**src/rtl/mul_bcd_display_pkg.sv**
```systemverilog
// Shared constants for the BCD converter/display: FSM encoding, digit width,
// blank segment pattern and the digit-to-segment lookup.
package mul_bcd_display_pkg;

  localparam logic [0:0] ST_IDLE = 1'b0;
  localparam logic [0:0] ST_CONV = 1'b1;

  localparam int BCD_W = 4;

  localparam logic [6:0] SEG_BLANK = 7'b1111111;

  // Active-low {g,f,e,d,c,b,a}; non-decimal codes show nothing.
  function automatic logic [6:0] seg_of_digit(input logic [BCD_W-1:0] digit);
    logic [6:0] code;
    case (digit)
      4'd0:    code = 7'b1000000;
      4'd1:    code = 7'b1111001;
      4'd2:    code = 7'b0100100;
      4'd3:    code = 7'b0110000;
      4'd4:    code = 7'b0011001;
      4'd5:    code = 7'b0010010;
      4'd6:    code = 7'b0000010;
      4'd7:    code = 7'b1111000;
      4'd8:    code = 7'b0000000;
      4'd9:    code = 7'b0010000;
      default: code = SEG_BLANK;
    endcase
    return code;
  endfunction

endpackage

```
**src/rtl/mul_bcd_display_seg7_decode.sv**
```systemverilog
// Combinational BCD digit to active-low 7-segment decoder with a blank override.
module seg7_decode
  import mul_bcd_display_pkg::*;
(
  input  logic [BCD_W-1:0] digit,
  input  logic             blank,
  output logic [6:0]       seg
);

  always_comb begin
    seg = blank ? SEG_BLANK : seg_of_digit(digit);
  end

endmodule

```
**src/rtl/mul_bcd_display.sv**
```systemverilog
// Accepts an 8-bit product, converts it to BCD with a sequential double-dabble
// engine, and scans the digits onto a 4-digit common-anode 7-segment display.
module mul_bcd_display
  import mul_bcd_display_pkg::*;
#(
  parameter int P_W      = 8,
  parameter int SCAN_DIV = 100000
) (
  input  logic              clk,
  input  logic              rst,
  input  logic              in_valid,
  output logic              in_ready,
  input  logic [P_W-1:0]    p,
  output logic              out_valid,
  output logic [3*BCD_W-1:0] bcd,
  output logic [3:0]        an,
  output logic [6:0]        seg,
  output logic              dp
);

  localparam int CNT_W = (SCAN_DIV > 2) ? $clog2(SCAN_DIV) : 1;

  logic [0:0]          state_q, state_d;
  logic [P_W-1:0]      shreg_q, shreg_d;
  logic [3*BCD_W-1:0]  work_q, work_d;
  logic [2:0]          bit_cnt_q, bit_cnt_d;
  logic [3*BCD_W-1:0]  bcd_q, bcd_d;
  logic                out_valid_q, out_valid_d;

  logic [CNT_W-1:0]    scan_cnt_q, scan_cnt_d;
  logic [1:0]          digit_idx_q, digit_idx_d;
  logic [3:0]          an_q, an_d;
  logic [6:0]          seg_q, seg_d;

  logic [3*BCD_W-1:0]  adj;
  logic [3*BCD_W+P_W-1:0] conv_next;
  logic                conv_msb_unused;
  logic                scan_wrap;
  logic [BCD_W-1:0]    dec_digit;
  logic                dec_blank;
  logic [6:0]          dec_seg;

  // Add-3 correction on every digit in parallel, then shift the whole chain.
  always_comb begin
    for (int i = 0; i < 3; i++) begin
      adj[i*BCD_W +: BCD_W] = (work_q[i*BCD_W +: BCD_W] >= 4'd5)
                              ? work_q[i*BCD_W +: BCD_W] + 4'd3
                              : work_q[i*BCD_W +: BCD_W];
    end
    {conv_msb_unused, conv_next} = {adj, shreg_q, 1'b0};
  end

  always_comb begin
    state_d     = state_q;
    shreg_d     = shreg_q;
    work_d      = work_q;
    bit_cnt_d   = bit_cnt_q;
    bcd_d       = bcd_q;
    out_valid_d = 1'b0;
    case (state_q)
      ST_IDLE: begin
        if (in_valid) begin
          shreg_d   = p;
          work_d    = '0;
          bit_cnt_d = 3'd0;
          state_d   = ST_CONV;
        end
      end
      default: begin
        {work_d, shreg_d} = conv_next;
        bit_cnt_d         = bit_cnt_q + 3'd1;
        if (bit_cnt_q == 3'd7) begin
          bcd_d       = conv_next[3*BCD_W+P_W-1 -: 3*BCD_W];
          out_valid_d = 1'b1;
          state_d     = ST_IDLE;
        end
      end
    endcase
  end

  assign scan_wrap = (scan_cnt_q == CNT_W'(SCAN_DIV - 1));

  always_comb begin
    dec_digit = bcd_q[BCD_W-1:0];
    dec_blank = 1'b0;
    case (digit_idx_q)
      2'd1: begin
        dec_digit = bcd_q[2*BCD_W-1:BCD_W];
        dec_blank = (bcd_q[3*BCD_W-1:BCD_W] == '0);
      end
      2'd2: begin
        dec_digit = bcd_q[3*BCD_W-1:2*BCD_W];
        dec_blank = (bcd_q[3*BCD_W-1:2*BCD_W] == '0);
      end
      default: ;
    endcase
  end

  seg7_decode u_seg7_decode (
    .digit (dec_digit),
    .blank (dec_blank),
    .seg   (dec_seg)
  );

  // The slot shown at a wrap is the current index; the index then advances.
  always_comb begin
    scan_cnt_d  = scan_wrap ? '0 : scan_cnt_q + CNT_W'(1);
    digit_idx_d = digit_idx_q;
    an_d        = an_q;
    seg_d       = seg_q;
    if (scan_wrap) begin
      digit_idx_d = (digit_idx_q == 2'd2) ? 2'd0 : digit_idx_q + 2'd1;
      seg_d       = dec_seg;
      case (digit_idx_q)
        2'd1:    an_d = 4'b1101;
        2'd2:    an_d = 4'b1011;
        default: an_d = 4'b1110;
      endcase
    end
  end

  always_ff @(posedge clk) begin
    if (rst) begin
      state_q     <= ST_IDLE;
      shreg_q     <= '0;
      work_q      <= '0;
      bit_cnt_q   <= 3'd0;
      bcd_q       <= '0;
      out_valid_q <= 1'b0;
      scan_cnt_q  <= '0;
      digit_idx_q <= 2'd0;
      an_q        <= 4'b1111;
      seg_q       <= SEG_BLANK;
    end else begin
      state_q     <= state_d;
      shreg_q     <= shreg_d;
      work_q      <= work_d;
      bit_cnt_q   <= bit_cnt_d;
      bcd_q       <= bcd_d;
      out_valid_q <= out_valid_d;
      scan_cnt_q  <= scan_cnt_d;
      digit_idx_q <= digit_idx_d;
      an_q        <= an_d;
      seg_q       <= seg_d;
    end
  end

  assign in_ready  = (state_q == ST_IDLE);
  assign out_valid = out_valid_q;
  assign bcd       = bcd_q;
  assign an        = an_q;
  assign seg       = seg_q;
  assign dp        = 1'b1;

endmodule

```
**config.mk**
```make
export PLATFORM = asap7
export DESIGN_NAME = mul_bcd_display
export DESIGN_NICKNAME = d
export VERILOG_FILES = /design/src/rtl/mul_bcd_display_pkg.sv /design/src/rtl/mul_bcd_display_seg7_decode.sv /design/src/rtl/mul_bcd_display.sv
export SDC_FILE = /design/constraint.sdc
export NUM_CORES = 1
export LEC_CHECK = 0
export ABC_AREA = 0
export ABC_CLOCK_PERIOD_IN_PS = 670
export BUFFER_PORTS_ARGS = -buffer_cell BUFx3_ASAP7_75t_R
export CAP_MARGIN = 20
export CORE_MARGIN = 1
export CORE_UTILIZATION = 60
export CORNER = WC
export CTS_BUF_LIST = BUFx4_ASAP7_75t_R
export DETAILED_ROUTE_END_ITERATION = 6
export PLACE_DENSITY = 0.86
export SETUP_SLACK_MARGIN = 30.0
export SLEW_MARGIN = 20
export SYNTH_ARGS = -nofsm -noshare
export SYNTH_HDL_FRONTEND = slang
export SYNTH_HIERARCHICAL = 1
export SYNTH_MINIMUM_KEEP_SIZE = 0
export SYNTH_SLANG_ARGS = --single-unit
```
**constraint.sdc**
```tcl
# times in ps, capacitances in fF
create_clock -name clk -period 670 [get_ports clk]
set_input_delay 100.5 -clock clk [delete_from_list [all_inputs] [get_ports clk]]
set_output_delay 100.5 -clock clk [all_outputs]
set_load 10 [all_outputs]
```
==> results of run 1 <==
[cell families (layout without fill, tap and decap cells)]
| logic type | count (synthesis) | count (layout) | synth area share, % |
|---|---|---|---|
| simple gates | 136 | 136 | 24.4 |
| compound gates | 129 | 129 | 27.3 |
| buf+inv | 82 | 98 | 10.0 |
| flops | 66 | 66 | 36.1 |
| xor+xnor | 7 | 7 | 2.11 |
| other cells | 1 | 2 | 0.0821 |
[power by group through the flow]
stage          registers, uW  logic (uW)  clock network (uW)
2_1_floorplan           98.8        9.53                   0
3_3_place_gp            98.9        10.9                   0
3_5_place_dp            98.9        11.0                   0
4_1_cts                 95.3        11.1                58.2
5_1_grt                 95.3        11.6                61.4
6_report                95.3        11.1                57.8
[layout make-up]
class	count	area [um2]	area share [%]
Clock buffer	9	0.919	1.62
Timing Repair Buffer	39	3.34	5.89
Inverter	43	1.90	3.35
Clock inverter	7	0.539	0.952
Sequential cell	66	19.2	34.0
Tie cell	2	0.0875	0.154
Tap cell	68	1.98	3.50
Multi-Input combinational cell	272	28.6	50.6
[flip-flops by register name (all words and copies together) (netlist names)]
register,flops
shreg_q,8
out_valid,1
digit_idx_q,2
bcd,12
seg,7
work_q,12
state_q,1
bit_cnt_q,3
an,3
scan_cnt_q,17
[worst max-delay path by stage]
stage	endpoint	slack (ps)	cells past startpoint
3_3_place_gp	seg[0]	104	8
6_report	seg[0]	85	8
5_1_grt	seg[0]	69	8
2_1_floorplan	seg[3]	151	8
3_5_place_dp	seg[0]	94	8
4_1_cts	seg[0]	91	8
[layer usage]
metal	share of wire (%)	track usage [%]	up-vias
M5	2.9	2.64	0
M6	0	0	0
M2	40	18.9	1977
M1	-	-	1482
M3	48	16.5	182
M4	8.3	2.46	26
M7	0	0	-
[cell usage in the layout (no fill, tap or decap), types with 9 or more instances in the layout]
cell,instances
DFFHQNx1,66
AO21x1,59
INVx1,42
NAND2x1,35
BUFx3,34
OA211x2,22
OR3x1,20
AND3x1,19
AOI211x1,15
AND2x2,14
NOR2x1,11
AOI21x1,10
OAI21x1,10
OR2x2,9
BUFx4,9
[worst max-delay path, stage by stage (launching register included)]
cell      delay (ps)
DFFHQNx1         176
NOR2x1            51
AO21x1            41
AO21x1            77
OR2x4             74
AO21x1            35
AO21x1            31
OR4x2             61
AO21x1            33
[stage by stage]
step | cell area, um2 | setup slack [ps] | hold slack (ps) | utilization, % | std cells
6_report | 56.6 | 84.9 | 58.7 | 65.7 | 506
5_1_grt | 56.6 | 69.3 | 53.0 | 65.7 | 506
3_3_place_gp | 55.2 | 104 | 84.3 | 64.0 | 490
4_1_cts | 56.6 | 91.2 | 57.1 | 65.7 | 506
2_1_floorplan | 53.3 | 151 | 80.6 | - | 422
3_5_place_dp | 55.2 | 94.1 | 85.1 | 64.0 | 490
==> results.md, run 1 <==
- Status: complete, no violations
- Total power: between 150 and 200 uW
- Final ANT Viol Nets: 0
- ANT cells: 0
- Setup_tns: 0 ps
- Drt initial violations: 130
- WS Path Type: reg2reg
- Worst setup EP type: register
- CTS tree: built
- Drt first pass iters: 4
- Core ar.: 86.3 um2
- Hold Startpoint: p[0]
- Total Nets Final: 444
- PortBufs: 34
- GRT overflow: 0
- Die width: ~11 um
- Clock sinks: between 60 and 70
- Peak VDD IR: roughly 1000 uV
- Largest fanout on the critical path: 19
- Reg2Reg Depth: 8
- Final Critical Period: between 500 and 600 ps
- Max-slew headroom: 30.0%
- Post-cts sizing count: 0
- CTS Hold Buffers Added: 0
- Global placer's final weighted congestion: 0.518
- Initial core utilization: 61.8%
- Sw Ratio: about a quarter
- Register clock-pin slew on the reported worst setup and hold paths: 37 ps
- Int Power: roughly 120 uW
- GRT Resource Usage Total: 8.30%
- Reg-to-reg slack, setup: 85 ps
- Residual DRC: 0
- Top-count cell post-synth: DFFHQNx1
- Pwr dens: 2900 nW/um2
- Synth top area cells: DFFHQNx1, AO21x1, NAND2x1
- DP HPWL: roughly 600 um
- Number of core rows: 34
- Clk_skew: 6.84 ps
- Psw: 43.4 uW
- Layout cell share with drive strength beyond 1: around 29%
- Max-Cap Viols: 0
- CTS Buffer Depth: 2
- Combinational share of power: 6.7%
- Post-synth top cells: DFFHQNx1, AO21x1, INVx1
- Critical Path RT: approximately 760 ps
- DR WL/cell: 1.72 um
- Count of final setup violators: 0
- Part of the power in registers: between 50% and 60%
- First-pass GRT wire length: approximately 1500 um
- CTS buffer count: 9
- Cell taking the most area after synthesis: DFFHQNx1
- Most used DFF post-synth: DFFHQNx1
- Synthesis-to-layout area growth: 6.32%
- WHS Endpoint: shreg_q[0]
- Max frequency: roughly 1700 MHz
- Syn Std Cell Area: 53.3 um2
- Count of pins over their slew limit: 0
- Seq/Total Area, Yosys: a little over a third
- Setup crit start: digit_idx_q[1]
- WL M3: 420 um
- Die height: 11.4 um
- P_leak: ~0.75 uW
- Yosys cell types: 39
- Number of global-route vias before repair: ~3400
- Flops & latches, synth: 66
- Startpoint types: register
- Layout fillers: 454
- Largest net degree at the start of global routing: 37
- Via-per-instance ratio: 7.25
- Fin crit share: 87.3%
- Unrepaired setup endpoints after global routing: no
- Crit Reg-Reg Startpoint: digit_idx_q[1]
- H-Tree Level Count: 3
- Synth top area share: 36.1%
- Post-CTS setup buffer count: 0
- Worst Tran Pin Value: 224 ps
- Ys async rst share: 0%
- Io pins: 37
- Via count: 3667
- Clock network fraction of total power: 35.2%
- Clock Tree Root: BUFx4
- Clock Latency Late Sink: 91 ps
- Die footprint: 130 um2
- Avg Cell Area, Syn: 0.127 um2
- Ys Warns: 33
- Post-Route WL: between 800 and 900 um
- Crit path DAT: roughly 670 ps
- Hold crit path type: in2reg
- Worst R2R End: seg[0]
- M4 WL post-DR: 72 um
- Final hold vios: 0
- M2 wire length: 350 um
- Hold depth: 3
- Post-synthesis instance total: approximately 420
Power figures use the tool's default switching activity.
==> run 2: changes to the inputs <==
--- a/config.mk
+++ b/config.mk
@@ -6,7 +6,7 @@
 export NUM_CORES = 1
 export LEC_CHECK = 0
 export ABC_AREA = 0
-export ABC_CLOCK_PERIOD_IN_PS = 670
+export ABC_CLOCK_PERIOD_IN_PS = 750
 export BUFFER_PORTS_ARGS = -buffer_cell BUFx3_ASAP7_75t_R
 export CAP_MARGIN = 20
 export CORE_MARGIN = 1
==> constraint.sdc (replaced) <==
# times in ps, capacitances in fF
create_clock -name clk -period 750 [get_ports clk]
set_input_delay 112.5 -clock clk [delete_from_list [all_inputs] [get_ports clk]]
set_output_delay 112.5 -clock clk [all_outputs]
set_load 10 [all_outputs]
==> run 2 against run 1 <==
Against the previous run: worst hold slack gained 12 ps; clock power decreased by 11%; register-to-register slack improved by 73 ps; non-clock buffer count shrank 1; clock skew shrank 0.083 ps; first-iteration DRC count up 3.1%; cell count decreased by 0.20%; critical path type unchanged; largest cell class unchanged; largest power group unchanged; highest routed layer unchanged.
==> results.md, run 2 (synthesized netlist as in run 1, its figures left out) <==
- Synthesis-to-layout area growth: 6.38%
- Hold depth: 3
- Post-CTS setup buffer count: 0
- Residual DRC: 0
- Reg2Reg Depth: 10
- CTS buffer count: 9
- Io pins: 37
- Die height: 11.4 um
- Status: complete, no violations
- M4 usage: 2.10%
- DP HPWL: 613 um
- Bufs and invs on worst path: 2
- Core ar.: 86.3 um2
- Clock Latency Late Sink: just over 90 ps
- Number of global-route vias before repair: about 3500
- Total Nets Final: 443
- Pwr dens: about 2600 nW/um2
- ANT cells: 0
- Post-Route WL: 868 um
- Final Critical Period: 592 ps
- Via count: 3667
- Layout fillers: 460
- Fin util: 65.7%
- Commonest non-fill, non-tap cell in the layout: DFFHQNx1
- Top reg by flops: scan_cnt_q
- GR peak layer: M2
- Final hold vios: 0
- Critical Path RT: around 840 ps
- Max reg flops: 17
- First-pass GRT wire length: ~1500 um
- Crit Reg-Reg Startpoint: digit_idx_q[1]
- Fin crit share: between 70% and 80%
- Startpoint types: register
- Delay of the slowest critical-path stage: 110 ps
- Max frequency: 1690 MHz
- Crit path DAT: between 600 and 700 ps
- Worst Tran Pin Value: about 210 ps
- Max-slew headroom: 35.0%
- Most frequent cells in the layout: DFFHQNx1, AO21x1, INVx1, NAND2x1, BUFx3
- Number of core rows: 34
- Worst hold margin: roughly 71 ps
- Unrepaired setup endpoints after global routing: no
- Sequential Area: around 19 um2
- Via-per-instance ratio: 7.26
- Slowest CP cell: DFFHQNx1
- Grt M2 use: 18.9%
- Hold crit path type: in2reg
- Crit-path leading delay family: compound AO/OA/AOI/OAI gates
- Setup crit start: digit_idx_q[1]
- M3 usage: roughly 16%
- CTS tree: built
- Post-cts sizing count: 0
- GRT Resource Usage Total: 8.32%
- P_leak: 0.751 uW
- H-Tree Level Count: 3
- Setup_tns: 0 ps
- Clk_skew: 6.75 ps
- Peak VDD IR: 840 uV
- Drt initial violations: 134
- Count of final setup violators: 0
- Max-Cap Viols: 0
- Largest fanout on the critical path: 12
- CP dominant cell by count: AO21x1
- DR WL/cell: 1.72 um
- Clock Tree Root: BUFx4
- Global placer's final weighted congestion: 0.523
- Cells along the critical path: BUFx4f > BUFx4f > NAND2x1 > OA211x2 > AO21x1 > OR2x4 > AO21x1 > AO21x1 > OR4x2 > AO21x1
- Die width: between 10 and 15 um
- CTS Buffer Depth: 2
- PortBufs: 34
- Total power: 146 uW
- Register clock-pin slew on the reported worst setup and hold paths: 37 ps
- Largest net degree at the start of global routing: 37
- Count of pins over their slew limit: 0
- Initial core utilization: 61.8%
- WS Path Type: reg2reg
- Levels on crit path: 10
- GRT overflow: 0
- Die footprint: 130 um2
- Layout cell share with drive strength beyond 1: 28.4%
- Area of the multi-input gates: 28.6 um2
- Final ANT Viol Nets: 0
- Hold Startpoint: p[0]
- Worst setup EP type: register
- CTS Hold Buffers Added: 0
- Clock sinks: 66
- Drt first pass iters: 3
run 2: changes by cell type in the layout (fill, tap and decap cells not counted):
cell	change
BUFx2	-3
BUFx4f	+2
INVx2	+1
INVx3	-2
INVx4	+1
INVx5	-1
INVx6	+1
run 2: layout make-up:
class	instances	share of cell area, %
Multi-Input combinational cell	272	50.5
Inverter	43	3.34
Tap cell	68	3.50
Sequential cell	66	34.0
Timing Repair Buffer	38	5.92
Tie cell	2	0.154
Clock inverter	7	0.978
Clock buffer	9	1.62
run 2: where the power goes:
part           switching (uW)  total (uW)  internal, uW  leakage [uW]
combinational            5.83        10.2          3.87         0.550
sequential               1.35        84.8          83.3         0.178
clock                    31.2        51.3          20.1        0.0233
total                    38.4         146           107         0.751
run 2: worst register-to-register path, stage delays in order, from the launching register on:
cell	delay, ps
DFFHQNx1	110
BUFx4f	52
BUFx4f	42
NAND2x1	16
OA211x2	54
AO21x1	82
OR2x4	72
AO21x1	35
AO21x1	31
OR4x2	61
AO21x1	34
run 2: path summary, 6_finish.rpt:
kind / to / slack [ps]
max: seg[0] / 158
min: shreg_q[0] / 71
max reg2reg: seg[0] / 158
min reg2reg: shreg_q[5] / 81
run 2: per-layer routing:
| layer | wire length [um] | share of wire [%] |
|---|---|---|
| M2 | 339 | 39 |
| M3 | 428 | 49 |
| M4 | 73 | 8.4 |
| M5 | 28 | 3.2 |
| M6 | 0 | 0 |
| M7 | 0 | 0 |
run 2: stage by stage:
step | std cells | worst slack (ps) | cell area [um2]
after floorplan | 422 | 231 | 53.3
after global placement | 487 | 165 | 55.0
after detailed placement | 487 | 155 | 55.0
after CTS | 503 | 152 | 56.4
after global routing | 505 | 148 | 56.7
final | 505 | 158 | 56.7
==> run 3: changes to the inputs <==
--- a/config.mk
+++ b/config.mk
@@ -6,15 +6,15 @@
 export NUM_CORES = 1
 export LEC_CHECK = 0
 export ABC_AREA = 0
-export ABC_CLOCK_PERIOD_IN_PS = 750
+export ABC_CLOCK_PERIOD_IN_PS = 480
 export BUFFER_PORTS_ARGS = -buffer_cell BUFx3_ASAP7_75t_R
 export CAP_MARGIN = 20
 export CORE_MARGIN = 1
-export CORE_UTILIZATION = 60
+export CORE_UTILIZATION = 55
 export CORNER = WC
 export CTS_BUF_LIST = BUFx4_ASAP7_75t_R
 export DETAILED_ROUTE_END_ITERATION = 6
-export PLACE_DENSITY = 0.86
+export PLACE_DENSITY = 0.83
 export SETUP_SLACK_MARGIN = 30.0
 export SLEW_MARGIN = 20
 export SYNTH_ARGS = -nofsm -noshare
==> constraint.sdc (replaced) <==
# times in ps, capacitances in fF
create_clock -name clk -period 480 [get_ports clk]
set_input_delay 72 -clock clk [delete_from_list [all_inputs] [get_ports clk]]
set_output_delay 72 -clock clk [all_outputs]
set_load 10 [all_outputs]
==> run 3 against run 2 <==
Against the previous run: fmax grew 25%; first-iteration DRC count shrank 37%; via count grew 2.4%; critical path type unchanged.
==> results.md, run 3 (synthesized netlist as in run 1, its figures left out) <==
- GRT overflow: 0
- Fin util: 62.2%
- Layout cell share with drive strength beyond 1: 33.8%
- Total Nets Final: 465
- First-pass GRT wire length: 1560 um
- Top reg by flops: scan_cnt_q
- Clock Latency Late Sink: around 92 ps
- Sw Ratio: 26.7%
- Unrepaired setup endpoints after global routing: yes
- Combinational share of power: 7.2%
- Post-Route WL: 935 um
- Setup_tns: 0 ps
- H-Tree Level Count: 3
- Drt initial violations: 85
- Critical Path RT: 567 ps
- Final Critical Period: 473 ps
- Drt first pass iters: 4
- Final hold vios: 0
- Worst R2R End: seg[6]
- Total power: about 230 uW
- Global placer's final weighted congestion: about 0.53
- Hold crit path type: in2reg
- Largest fanout on the critical path: 11
- ANT cells: 0
- Clock sinks: 66
- Max-Cap Viols: 0
- CTS Buffer Depth: 2
- Part of the power in registers: 57.3%
- Die height: 11.8 um
- Clk_skew: 7.07 ps
- Worst setup EP type: register
- Commonest non-fill, non-tap cell in the layout: DFFHQNx1
- Layout fillers: 483
- Count of pins over their slew limit: 0
- Pre-CTS WS: 8.93 ps
- Pwr dens: 3910 nW/um2
- Initial core utilization: 56.1%
- Worst Tran Pin Value: ~200 ps
- DR WL/cell: 1.76 um
- Number of global-route vias before repair: 3569
- Register clock-pin slew on the reported worst setup and hold paths: 33 ps
- Peak VDD IR: about 1500 uV
- Via count: between 3000 and 4000
- P_leak: 0.823 uW
- Most frequent cells in the layout: DFFHQNx1, AO21x1, INVx1, BUFx3, NAND2x1
- GRT Resource Usage Total: roughly 8.5%
- Hold depth: 2
- Max-slew headroom: about 38%
- Status: complete, no violations
- Crit path DAT: 561 ps
- Io pins: 37
- Post-route setup slack: 6.62 ps
- Int Power: 169 uW
- Startpoint types: register
- Worst Setup EP: seg[6]
- Die width: approximately 12 um
- Clock Tree Root: BUFx4
- Psw: 61.7 uW
- CTS tree: built
- Residual DRC: 0
- Largest net degree at the start of global routing: 24
- Via-per-instance ratio: 7.07
- PortBufs: 34
- Worst hold margin: 19.2 ps
- Synthesis-to-layout area growth: 11.0%
- Reg2Reg Depth: 9
- Die footprint: 140 um2
- Core ar.: around 95 um2
- Final ANT Viol Nets: 0
- Reg-to-reg slack, setup: 7 ps
- Clock network fraction of total power: a little over a third
- Count of final setup violators: 0
- CTS Hold Buffers Added: 0
- WS Path Type: reg2reg
- DP HPWL: 660 um
- Setup crit start: digit_idx_q[1]
- Max frequency: around 2100 MHz
- Number of core rows: 36
- Max reg flops: 17
- Crit Reg-Reg Startpoint: digit_idx_q[1]
- Fin crit share: 98.6%
- CTS buffer count: 9
-- run 3: worst min-delay path by stage --
stage,from,to
floorplan,shreg_q[4],shreg_q[5]
global placement,shreg_q[4],shreg_q[5]
detailed placement,shreg_q[5],shreg_q[6]
global route,rst,digit_idx_q[1]
CTS,rst,digit_idx_q[1]
finish,rst,digit_idx_q[1]
-- run 3: repair_timing --
item | 4_1_cts | 5_1_grt
endpoints found under the setup margin | 6 | 10
gates resized for setup | 2 | 10
setup buffers | 4 | 4
pin swaps | 0 | 2
-- run 3: routing by layer --
layer  global-route usage, %  up-vias  wire length [um]
M1                         -     1525                 -
M2                      17.6     2038               346
M4                      2.73       36                58
M5                      2.80        0                31
M3                      18.1      155               499
M6                         0        0                 0
M7                         0        -                 0
-- run 3: critical path, stage by stage, from the launching register on --
cell and delay, ps:
DFFHQNx1 89, BUFx6f 40, NAND2x1 14, OA211x2 53, AO21x2 60, AO21x1 46, OR2x2 37, AO21x1 34
OR4x2 61, AO21x1 35
-- run 3: through the flow --
stage | area [um2] | std cells
after global routing | 59.1 | 531
final | 59.1 | 531
after floorplan | 53.6 | 422
after detailed placement | 56.5 | 507
after global placement | 56.5 | 507
after CTS | 58.3 | 527
-- run 3: layout make-up --
| class | instances | area, um2 | area share, % |
|---|---|---|---|
| Tie cell | 2 | 0.0875 | 0.148 |
| Inverter | 43 | 1.98 | 3.35 |
| Sequential cell | 66 | 19.2 | 32.6 |
| Clock buffer | 9 | 0.919 | 1.55 |
| Clock inverter | 7 | 0.569 | 0.962 |
| Tap cell | 72 | 2.10 | 3.55 |
| Timing Repair Buffer | 60 | 5.42 | 9.17 |
| Multi-Input combinational cell | 272 | 28.8 | 48.7 |
-- run 3: power groups by stage --
stage / clock [uW] / sequential, uW / combinational (uW)
CTS: 82.8 / 132 / 16.0
detailed placement: 0 / 138 / 15.9
floorplan: 0 / 138 / 13.1
global placement: 0 / 137 / 15.8
global route: 86.7 / 132 / 17.6
finish: 81.9 / 132 / 16.7
